File: config.mk
export PLATFORM = asap7
export DESIGN_NAME = approx_wallace_final_adder_pipe
export DESIGN_NICKNAME = d
export VERILOG_FILES = /design/src/rtl/approx_wallace_final_adder_pipe.sv
export SDC_FILE = /design/constraint.sdc
export NUM_CORES = 1
export LEC_CHECK = 0
export ABC_AREA = 1
export BUFFER_PORTS_ARGS = -buffer_cell BUFx2_ASAP7_75t_R
export CAP_MARGIN = 25
export CORE_ASPECT_RATIO = 1.5
export CORE_MARGIN = 1
export CORE_UTILIZATION = 50
export CORNER = BC
export DETAILED_ROUTE_END_ITERATION = 10
export PLACE_DENSITY = 0.77
export SLEW_MARGIN = 10
export SYNTH_ARGS = -nofsm -noshare
export SYNTH_HDL_FRONTEND = slang
export SYNTH_SLANG_ARGS = --single-unit
File: constraint.sdc
# times in ps, capacitances in fF
create_clock -name clk -period 180 [get_ports clk]
set_input_delay 36 -clock clk [delete_from_list [all_inputs] [get_ports clk]]
set_output_delay 36 -clock clk [all_outputs]
set_load 2 [all_outputs]
File: src/rtl/approx_wallace_final_adder_pipe.sv
// Final carry-propagate adder for the approximate 8-bit Wallace multiplier.
// Two-stage valid/ready pipeline; the low APPROX_LSBS result bits use lower-part OR.
module approx_wallace_final_adder_pipe #(
  parameter int APPROX_LSBS = 4
) (
  input  logic        clk,
  input  logic        rst_n,
  input  logic        in_valid,
  output logic        in_ready,
  input  logic [15:0] row_a,
  input  logic [15:0] row_b,
  output logic        out_valid,
  input  logic        out_ready,
  output logic [15:0] product,
  output logic        out_ovf
);

  logic       s2_free;
  logic       s1_adv;
  logic       in_xfer;
  logic       out_xfer;
  logic       carry;
  logic [7:0] lo_sum_calc;
  logic       c8_calc;
  logic [8:0] hi_sum;

  logic       s1_valid_q, s1_valid_d;
  logic [7:0] lo_sum_q,   lo_sum_d;
  logic       c8_q,       c8_d;
  logic [7:0] hi_a_q,     hi_a_d;
  logic [7:0] hi_b_q,     hi_b_d;
  logic       s2_valid_q, s2_valid_d;
  logic [15:0] product_q, product_d;
  logic       out_ovf_q,  out_ovf_d;

  // Low byte: OR below APPROX_LSBS (last a&b there becomes the injected carry), exact ripple above
  always_comb begin
    carry       = 1'b0;
    lo_sum_calc = 8'h00;
    for (int i = 0; i < 8; i++) begin
      if (i < APPROX_LSBS) begin
        lo_sum_calc[i] = row_a[i] | row_b[i];
        carry          = row_a[i] & row_b[i];
      end else begin
        lo_sum_calc[i] = row_a[i] ^ row_b[i] ^ carry;
        carry          = (row_a[i] & row_b[i]) | (carry & (row_a[i] ^ row_b[i]));
      end
    end
    c8_calc = carry;
  end

  // Upper byte adder fed from stage-1 registers; bit 8 is the carry out of bit 15
  always_comb begin
    hi_sum = {1'b0, hi_a_q} + {1'b0, hi_b_q} + {8'h00, c8_q};
  end

  // Handshake control and next-state selection for both stages
  always_comb begin
    s2_free  = !s2_valid_q || out_ready;
    s1_adv   = s1_valid_q && s2_free;
    in_ready = !s1_valid_q || s2_free;
    in_xfer  = in_valid && in_ready;
    out_xfer = s2_valid_q && out_ready;

    s1_valid_d = s1_valid_q;
    lo_sum_d   = lo_sum_q;
    c8_d       = c8_q;
    hi_a_d     = hi_a_q;
    hi_b_d     = hi_b_q;
    s2_valid_d = s2_valid_q;
    product_d  = product_q;
    out_ovf_d  = out_ovf_q;

    if (in_xfer) begin
      s1_valid_d = 1'b1;
      lo_sum_d   = lo_sum_calc;
      c8_d       = c8_calc;
      hi_a_d     = row_a[15:8];
      hi_b_d     = row_b[15:8];
    end else if (s1_adv) begin
      s1_valid_d = 1'b0;
    end else begin
      s1_valid_d = s1_valid_q;
    end

    if (s1_adv) begin
      s2_valid_d = 1'b1;
      product_d  = {hi_sum[7:0], lo_sum_q};
      out_ovf_d  = hi_sum[8];
    end else if (out_xfer) begin
      s2_valid_d = 1'b0;
    end else begin
      s2_valid_d = s2_valid_q;
    end
  end

  // Pipeline registers; reset drops all in-flight data
  always_ff @(posedge clk or negedge rst_n) begin
    if (!rst_n) begin
      s1_valid_q <= 1'b0;
      lo_sum_q   <= 8'h00;
      c8_q       <= 1'b0;
      hi_a_q     <= 8'h00;
      hi_b_q     <= 8'h00;
      s2_valid_q <= 1'b0;
      product_q  <= 16'h0000;
      out_ovf_q  <= 1'b0;
    end else begin
      s1_valid_q <= s1_valid_d;
      lo_sum_q   <= lo_sum_d;
      c8_q       <= c8_d;
      hi_a_q     <= hi_a_d;
      hi_b_q     <= hi_b_d;
      s2_valid_q <= s2_valid_d;
      product_q  <= product_d;
      out_ovf_q  <= out_ovf_d;
    end
  end

  assign out_valid = s2_valid_q;
  assign product   = product_q;
  assign out_ovf   = out_ovf_q;

endmodule

==> run summary, run 1 <==
Status = finished with violations
Violated checks = setup timing
Total routed wirelength = 572 um
DRT iter0 DRCs = 24
Syn_area_per_cell = 0.145 um^2
Placed Area = 43.7 um^2
First-pass GRT wire length = 947 um
Vert. Die Dim = 12.3 um
Final min period = 187 ps
Setup crit start = hi_a_q[0]
Ys Warns = 1
Type of element capturing the critical path = register
Diodes inserted = 0
Worst-skew pair later-pin latency = 40 ps
Commonest cells after routing, fill and taps aside = BUFx2, DFFASRHQNx1, TIEHIx1, NOR2x1
Power density cells = 25700 nW/um^2
Vias in the first global route = 2266
Worst Min Path Start = row_b[11]
CP endpoint = product[13]
Final instance area = 45.5 um^2
Critical path required time = 207 ps
Nets = 405
Tcrit/Tclk final = 104%
Worst Max-Slew Pin Slew = 139 ps
Setup violations, final = 6
Maxcap violations = 0
Initial Utilization = 52.0%
HPWL after detailed placement = 442 um
VDD IR-drop max = 5260 uV
DIE WIDTH = 8.89 um
# port buffers = 54
Non-Filler Instances = 437
Die area = 110 um^2
Critical R2R Launch = hi_a_q[0]
WL/cell = 1.31 um
CTS H-tree depth = 2
Worst rel slew slack = 56.6%
# DRC = 0
Max FO, Critical Path = 4
Post-synthesis register bit count = 44
Slack of the critical path = -6.93 ps
Pleak = 21.1 nW
Worst-case clock buffer depth = 2
Fin. Hold Viols = 0
Sink Count = 44
Vias per cell = 5.24
Pin count of the biggest net entering global routing = 45
CTS tree = done
Fill cells = 415
Reg2reg end = product[13]
GPL Wtd Cong = 0.505
Clk slew on worst S/H paths = 27 ps
Final ANT Viol Nets = 0
Synth Instances = 245
Cells after DPL = 419
Pre-CTS WS = -34.3 ps
Total CTS buffers = 5
Unrepaired setup endpoints after global routing = yes
Clk_skew = 3.69 ps
Synth cell types = 29
HP Class = in2reg
Critical Setup Path Class = reg2reg
Most common cell after layout, fill and taps aside = BUFx2
DR pass1 iterations = 4
Share of cells above drive strength 1 = 33.3%
Max Clk Rate = 5.35 GHz
FP Rows = 37
Tot Pwr = 1.17 mW
Core region area = 68.5 um^2
Io pins = 55
Root buf cell = BUFx2
Sequential fraction of the synthesis area = 46.8%
FF-to-FF setup slack = -7 ps
Post-Syn Area = 35.6 um^2
Worst setup SP type = register
Global Route Usage Sum = 6.78%
DR vias = 2290
Crit path DAT = 214 ps
Remaining Overflow, GRT = 0
Final Max Slew Viols = 0
Reg2reg path depth = 9
Area delta synth->final = 27.8%
Hold_ws = 5.53 ps
## final cells by class
class | count | area [um^2] | area share [%]
Clock buffer | 7 | 0.671 | 1.47
Timing Repair Buffer | 75 | 5.96 | 13.1
Timing Repair inverter | 1 | 0.0583 | 0.128
Tie cell | 44 | 1.92 | 4.23
Sequential cell | 44 | 16.7 | 36.6
Tap cell | 74 | 2.16 | 4.74
Multi-Input combinational cell | 150 | 16.1 | 35.4
Inverter | 42 | 1.98 | 4.35
## worst min-delay path by stage
stage,to,cells after the start
5_1_grt,hi_b_q[1],2
4_1_cts,out_valid,2
3_3_place_gp,out_ovf,1
2_1_floorplan,c8_q,0
6_report,hi_b_q[3],2
3_5_place_dp,out_ovf,1
## cells by family (layout without fill, tap and decap cells)
group / count (synthesis) / count (layout) / share of synthesized area [%]
fa+ha+maj: 6 / 6 / 3.44
other cells: 1 / 44 / 0.123
buf+inv: 51 / 125 / 8.47
simple gates: 66 / 67 / 17.5
xor+xnor: 11 / 11 / 5.11
compound gates: 66 / 66 / 18.5
flops: 44 / 44 / 46.8
## state kept, by name, indices dropped and copies added (netlist names)
| name | count |
|---|---|
| c8_q | 1 |
| hi_a_q | 8 |
| hi_b_q | 8 |
| lo_sum_q | 8 |
| out_ovf | 1 |
| out_valid | 1 |
| product | 16 |
| s1_valid_q | 1 |
## repair_timing
item	in CTS	in global routing
hold buffers	0	1
pin swaps	12	2
resized for setup	5	7
setup buffers	2	3
endpoints found under the hold margin	0	1
gates cloned	0	5
endpoints found under the setup margin	8	29
## metal layers
layer  track usage (%)  vias up  wire length [um]
M1                   -      927                 -
M2                12.8     1220               187
M3                14.3      107               297
M4                2.55       36                44
M5                3.61        0                42
M6                   0        0                 0
M7                   0        -                 0
## synthesized netlist by cell type, drive strengths merged
| cell | number | area, um^2 |
|---|---|---|
| XNOR2 | 4 | 0.656 |
| OA211 | 1 | 0.117 |
| BUF | 9 | 1.12 |
| AND2 | 6 | 0.583 |
| OAI21 | 11 | 1.28 |
| AO21 | 41 | 3.66 |
| XOR2 | 7 | 1.17 |
| AND3 | 1 | 0.0875 |
| NAND2 | 13 | 1.25 |
| AOI22 | 1 | 0.146 |
| FA | 6 | 1.22 |
| NOR2 | 45 | 4.23 |
| DFFASRHQN | 44 | 16.7 |
| AOI211 | 1 | 0.175 |
| OR2 | 1 | 0.0875 |
| TIEHI | 1 | 0.0437 |
| INV | 42 | 1.90 |
| OA21 | 4 | 0.408 |
| AOI21 | 7 | 0.816 |
## where the power goes
part           total (mW)  internal [mW]  switching, mW
clock               0.191         0.0822          0.109
sequential          0.472          0.416         0.0562
combinational       0.508          0.247          0.261
total                1.17          0.745          0.427
## through the flow
step                setup TNS, ps  util [%]
floorplan                   -25.7         -
global placement            -69.9      63.8
detailed placement          -86.3      63.8
CTS                         -41.9      65.2
global route                -74.4      66.5
finish                      -34.1      66.5
## worst max-delay path, stage by stage, from the launching register on
cell	delay (ps)
DFFASRHQNx1	49
INVx2	9
FAx1	22
BUFx3	18
AOI21x1	6
INVx1	8
AOI21x1	15
AOI21x1	15
XOR2x1	16
AO21x2	15
Power figures use the tool's default switching activity.
==> inputs of run 2 (changes only) <==
--- a/config.mk
+++ b/config.mk
@@ -9,11 +9,10 @@
 export BUFFER_PORTS_ARGS = -buffer_cell BUFx2_ASAP7_75t_R
 export CAP_MARGIN = 25
 export CORE_ASPECT_RATIO = 1.5
-export CORE_MARGIN = 1
-export CORE_UTILIZATION = 50
+export CORE_MARGIN = 0.5
+export CORE_UTILIZATION = 30
 export CORNER = BC
 export DETAILED_ROUTE_END_ITERATION = 10
-export PLACE_DENSITY = 0.77
 export SLEW_MARGIN = 10
 export SYNTH_ARGS = -nofsm -noshare
 export SYNTH_HDL_FRONTEND = slang
==> run summary, run 2 (synthesized netlist as in run 1, its figures left out) <==
Pin count of the biggest net entering global routing = 25
GPL Wtd Cong = 0.537
WL/cell = 1.29 um
Setup TNS = -21.0 ps
CTS tree = done
Area delta synth->final = 31.2%
HP Class = in2reg
DR pass1 iterations = 2
Cells along the critical path = INVx2 -> FAx1 -> INVx1 -> FAx1 -> BUFx3 -> OAI21x1 -> AND2x2 -> OAI21x1
Final Max Slew Viols = 0
DRT iter0 DRCs = 36
Most common cell after layout, fill and taps aside = BUFx2
Worst Max-Slew Pin Slew = 74.0 ps
FP Rows = 49
Worst path max stage delay = 47 ps
Max Clk Rate = 5.36 GHz
Die area = 142 um^2
Root buf cell = BUFx4
Vias per cell = 4.85
Total routed wirelength = 596 um
Hold_ws = 3.79 ps
Slack of the critical path = -6.44 ps
Sink Count = 44
DIE WIDTH = 9.90 um
Worst setup SP type = register
Crit path DAT = 216 ps
Setup violations, final = 5
Fin. Hold Viols = 0
DR vias = 2243
CTS H-tree depth = 2
Remaining Overflow, GRT = 0
Status = finished with violations
Final ANT Viol Nets = 0
Final min period = 186 ps
Number of flip-flops in the largest register = 16
Power density cells = 27100 nW/um^2
Delay-heaviest family, CP = flip-flops
Violated checks = setup timing
Worst path buffer plus inverter count = 3
Nets = 405
Worst-skew pair later-pin latency = 43 ps
Vias in the first global route = 2346
Diodes inserted = 0
Critical Setup Path Class = reg2reg
Tcrit/Tclk final = 104%
# port buffers = 54
Clk slew on worst S/H paths = 19 ps
Commonest cells after routing, fill and taps aside = BUFx2, DFFASRHQNx1, TIEHIx1, NOR2x1, INVx1
Global Route Usage Sum = 5.56%
HPWL after detailed placement = 474 um
Initial Utilization = 30.4%
Max FO, Critical Path = 3
Clk_skew = 2.62 ps
Vert. Die Dim = 14.3 um
Share of cells above drive strength 1 = 33.2%
VDD IR-drop max = 6040 uV
Io pins = 55
Worst rel slew slack = 76.9%
First-pass GRT wire length = 1000 um
Pleak = 21.7 nW
Unrepaired setup endpoints after global routing = yes
Worst-case clock buffer depth = 2
Maxcap violations = 0
Total CTS buffers = 5
Type of element capturing the critical path = register
# DRC = 0
Slowest stage cell, crit path = DFFASRHQNx1
Critical path required time = 210 ps
Core region area = 117 um^2
-- run 2: cell count changes in the layout (fill, tap and decap cells not counted) --
| cell | previous run | this run |
|---|---|---|
| BUFx12 | 1 | 2 |
| BUFx3 | 16 | 17 |
| INVx1 | 36 | 37 |
| BUFx2 | 61 | 55 |
| BUFx8 | 0 | 1 |
| NOR2x2 | 6 | 5 |
| BUFx6f | 3 | 5 |
| BUFx4 | 0 | 5 |
| INVx2 | 4 | 2 |
| BUFx4f | 1 | 0 |
-- run 2: power breakdown --
| group | internal, mW | leakage [nW] | switching, mW |
|---|---|---|---|
| Combinational | 0.248 | 15.6 | 0.261 |
| Clock | 0.166 | 0.989 | 0.121 |
| Sequential | 0.417 | 5.10 | 0.0560 |
-- run 2: cell type report --
cell class | instances | area (um^2)
Fill cell | 627 | 70.4
Sequential cell | 44 | 16.7
Multi-Input combinational cell | 149 | 16.0
Timing Repair Buffer | 77 | 6.23
Tap cell | 98 | 2.86
Inverter | 42 | 1.97
Tie cell | 44 | 1.92
Clock buffer | 8 | 1.15
-- run 2: path summary, 6_finish.rpt --
check | from | slack, ps | end | cells after the start
min | row_a[8] | 4 | hi_a_q[0] | 2
min in group asynchronous | rst_n | 11 | hi_a_q[7] | 2
max reg2reg | hi_b_q[0] | -6 | product[14] | 8
max | hi_b_q[0] | -6 | product[14] | 8
max in group asynchronous | rst_n | 113 | hi_a_q[6] | 3
min reg2reg | out_ovf | 40 | out_ovf | 1
-- run 2: per-stage QoR --
step | utilization [%] | area [um^2] | setup slack [ps] | std cells | power [mW]
6_report | 39.9 | 46.8 | -6.44 | 462 | 1.27
5_1_grt | 39.9 | 46.8 | -16.5 | 462 | 1.32
4_1_cts | 39.5 | 46.3 | -9.99 | 458 | 1.28
3_5_place_dp | 38.3 | 44.8 | -31.9 | 447 | 0.988
3_3_place_gp | 38.3 | 44.8 | -29.4 | 447 | 0.984
2_1_floorplan | - | 37.6 | -11.1 | 288 | 0.869
-- run 2: per-layer routing --
metal	vias up	wire length [um]	GRT usage [%]
M1	926	-	-
M2	1197	199	9.80
M3	81	332	12.6
M4	39	32	1.72
M5	0	31	2.73
M6	0	0	0
M7	-	0	0
-- run 2: timing repair --
action                                  CTS  global route
endpoints found under the setup margin    8             8
gates resized for setup                   5             2
endpoints found under the hold margin     3             0
pin swaps                                11             6
gates cloned                              0             0
hold buffers                              2             0
setup buffers                             1             4
==> inputs of run 3 (changes only) <==
--- a/config.mk
+++ b/config.mk
@@ -5,7 +5,7 @@
 export SDC_FILE = /design/constraint.sdc
 export NUM_CORES = 1
 export LEC_CHECK = 0
-export ABC_AREA = 1
+export ABC_AREA = 0
 export BUFFER_PORTS_ARGS = -buffer_cell BUFx2_ASAP7_75t_R
 export CAP_MARGIN = 25
 export CORE_ASPECT_RATIO = 1.5
==> run summary, run 3 <==
Vert. Die Dim = 14.2 um
Total routed wirelength = 641 um
Worst-skew pair later-pin latency = 42 ps
Most frequent cells after synthesis = DFFASRHQNx1, INVx1, OA21x2
Number of flip-flops in the largest register = 16
Final instance area = 46.5 um^2
Worst path max stage delay = 44 ps
Worst setup SP type = register
Commonest cells after routing, fill and taps aside = BUFx2, DFFASRHQNx1, TIEHIx1, INVx1, BUFx3
Vias per cell = 5.30
Die area = 139 um^2
Setup violations, final = 7
Nets = 403
Worst rel slew slack = 53.5%
Ys Warns = 1
Type of element capturing the critical path = register
Pleak = 23.8 nW
Maxcap violations = 0
Clk_skew = 2.36 ps
FF-to-FF setup slack = -48 ps
Io pins = 55
Worst-case clock buffer depth = 2
Count leader, synth = DFFASRHQNx1
Status = finished with violations
Sequential Power Share = 38.6%
Max FO, Critical Path = 3
Sw Pwr = 0.403 mW
CTS H-tree depth = 2
Crit path DAT = 257 ps
Sequential fraction of the synthesis area = 47.7%
Synth Flop Type = DFFASRHQNx1
Async set-reset flop share out of synthesis = 100%
Vias in the first global route = 2462
Cell Int Power = 0.850 mW
Slowest stage cell, crit path = DFFASRHQNx1
Most common cell after layout, fill and taps aside = BUFx2
VDD IR-drop max = 6470 uV
FP Rows = 48
Critical path required time = 209 ps
Synth Instances = 235
Final ANT Viol Nets = 0
Area delta synth->final = 33.2%
Setup TNS = -194 ps
Diodes inserted = 0
Unrepaired setup endpoints after global routing = yes
Share of power burned in the clock network = 18.0%
Total CTS buffers = 5
Placed Area = 45.3 um^2
Syn_area_per_cell = 0.149 um^2
DR pass1 iterations = 4
HPWL after detailed placement = 503 um
M2 WL = 231 um
Top-area cell type share of the netlist area = 47.7%
Synth top area cells = DFFASRHQNx1, OA21x2, AO21x1
Delay-heaviest family, CP = adder cells
Fin. Hold Viols = 0
Max Clk Rate = 4.38 GHz
Final min period = 228 ps
Tcrit/Tclk final = 127%
M3 Wirelength = 351 um
Cells along the critical path = INVx2 -> FAx1 -> INVx1 -> FAx1 -> MAJx2 -> MAJx2 -> OR4x1 -> OA211x2 -> AOI211x1
Final Max Slew Viols = 0
DRT iter0 DRCs = 45
First-pass GRT wire length = 1080 um
Critical Setup Path Class = reg2reg
Global Route Usage Sum = 6.15%
Power density cells = 26900 nW/um^2
GPL Wtd Cong = 0.532
WL/cell = 1.40 um
# port buffers = 54
HP Class = in2reg
Synth cell types = 30
DIE WIDTH = 9.81 um
Pin count of the biggest net entering global routing = 45
DR vias = 2423
# DRC = 0
Worst Max-Slew Pin Slew = 149 ps
Post-Syn Area = 34.9 um^2
Initial Utilization = 30.8%
Comb power frac = 43.5%
Worst path buffer plus inverter count = 2
CTS tree = done
Sw Ratio = 32.2%
Yosys top cell by area = DFFASRHQNx1
Tot Pwr = 1.25 mW
Violated checks = setup timing
Routed M4 length = 27 um
Share of cells above drive strength 1 = 42.9%
Clk slew on worst S/H paths = 19 ps
Pre-CTS WS = -50.5 ps
Root buf cell = BUFx4
Sink Count = 44
Remaining Overflow, GRT = 0
Slack of the critical path = -48.2 ps
Post-synthesis register bit count = 44
Core region area = 113 um^2
## run 3: power by group through the flow
| stage | sequential, mW | combinational, mW | clock (mW) |
|---|---|---|---|
| detailed placement | 0.494 | 0.542 | 0 |
| floorplan | 0.492 | 0.394 | 0 |
| CTS | 0.484 | 0.550 | 0.231 |
| global placement | 0.493 | 0.538 | 0 |
| finish | 0.483 | 0.545 | 0.225 |
| global route | 0.488 | 0.573 | 0.241 |
## run 3: cells by family (layout without fill, tap and decap cells)
family | after synthesis | after routing | share of synthesized area (%)
AO/OA/AOI/OAI | 59 | 59 | 17.9
AND/OR/NAND/NOR | 63 | 63 | 15.9
flip-flops | 44 | 44 | 47.7
XOR/XNOR | 11 | 11 | 5.13
adder cells (fa/ha/maj) | 10 | 10 | 5.01
other | 1 | 44 | 0.125
buffers and inverters | 47 | 130 | 8.14
## run 3: final timing paths
kind | from | endpoint | cells after the start
worst max-delay path | c8_q | out_ovf | 9
worst max register to register | c8_q | out_ovf | 9
worst min register to register | lo_sum_q[4] | lo_sum_q[4] | 1
worst min-delay path | row_b[15] | hi_b_q[7] | 2
max in group asynchronous | rst_n | product[2] | 1
min in group asynchronous | rst_n | product[5] | 1
## run 3: stage by stage
stage,util (%),hold WS [ps],instances
floorplan,-,19.1,278
global placement,39.9,40.9,445
detailed placement,39.9,41.2,445
CTS,41.1,3.67,458
global route,41.0,1.93,457
finish,41.0,4.72,457
## run 3: layout make-up
class                   count  area (um^2)
tie cells                  44         1.92
clock buffers               7        0.816
fillers                   620         66.8
multi-input cells         143         15.4
flip-flops and latches     44         16.7
repair buffers             90         7.42
well taps                  96         2.80
inverters                  33         1.47
## run 3: repair_timing
| action | CTS | global route |
|---|---|---|
| pin swaps | 16 | 11 |
| setup endpoints to repair | 8 | 9 |
| endpoints found under the hold margin | 1 | 0 |
| gates cloned | 0 | 0 |
| hold buffers | 1 | 0 |
| resized for setup | 1 | 0 |
| setup buffers | 7 | 2 |
## run 3: layer usage
layer	up-vias	GRT usage, %	share of wire, %
M1	946	-	-
M2	1343	11.5	36
M3	104	14.3	55
M4	30	1.27	4.2
M5	0	2.58	4.7
M6	0	0	0
M7	-	0	0
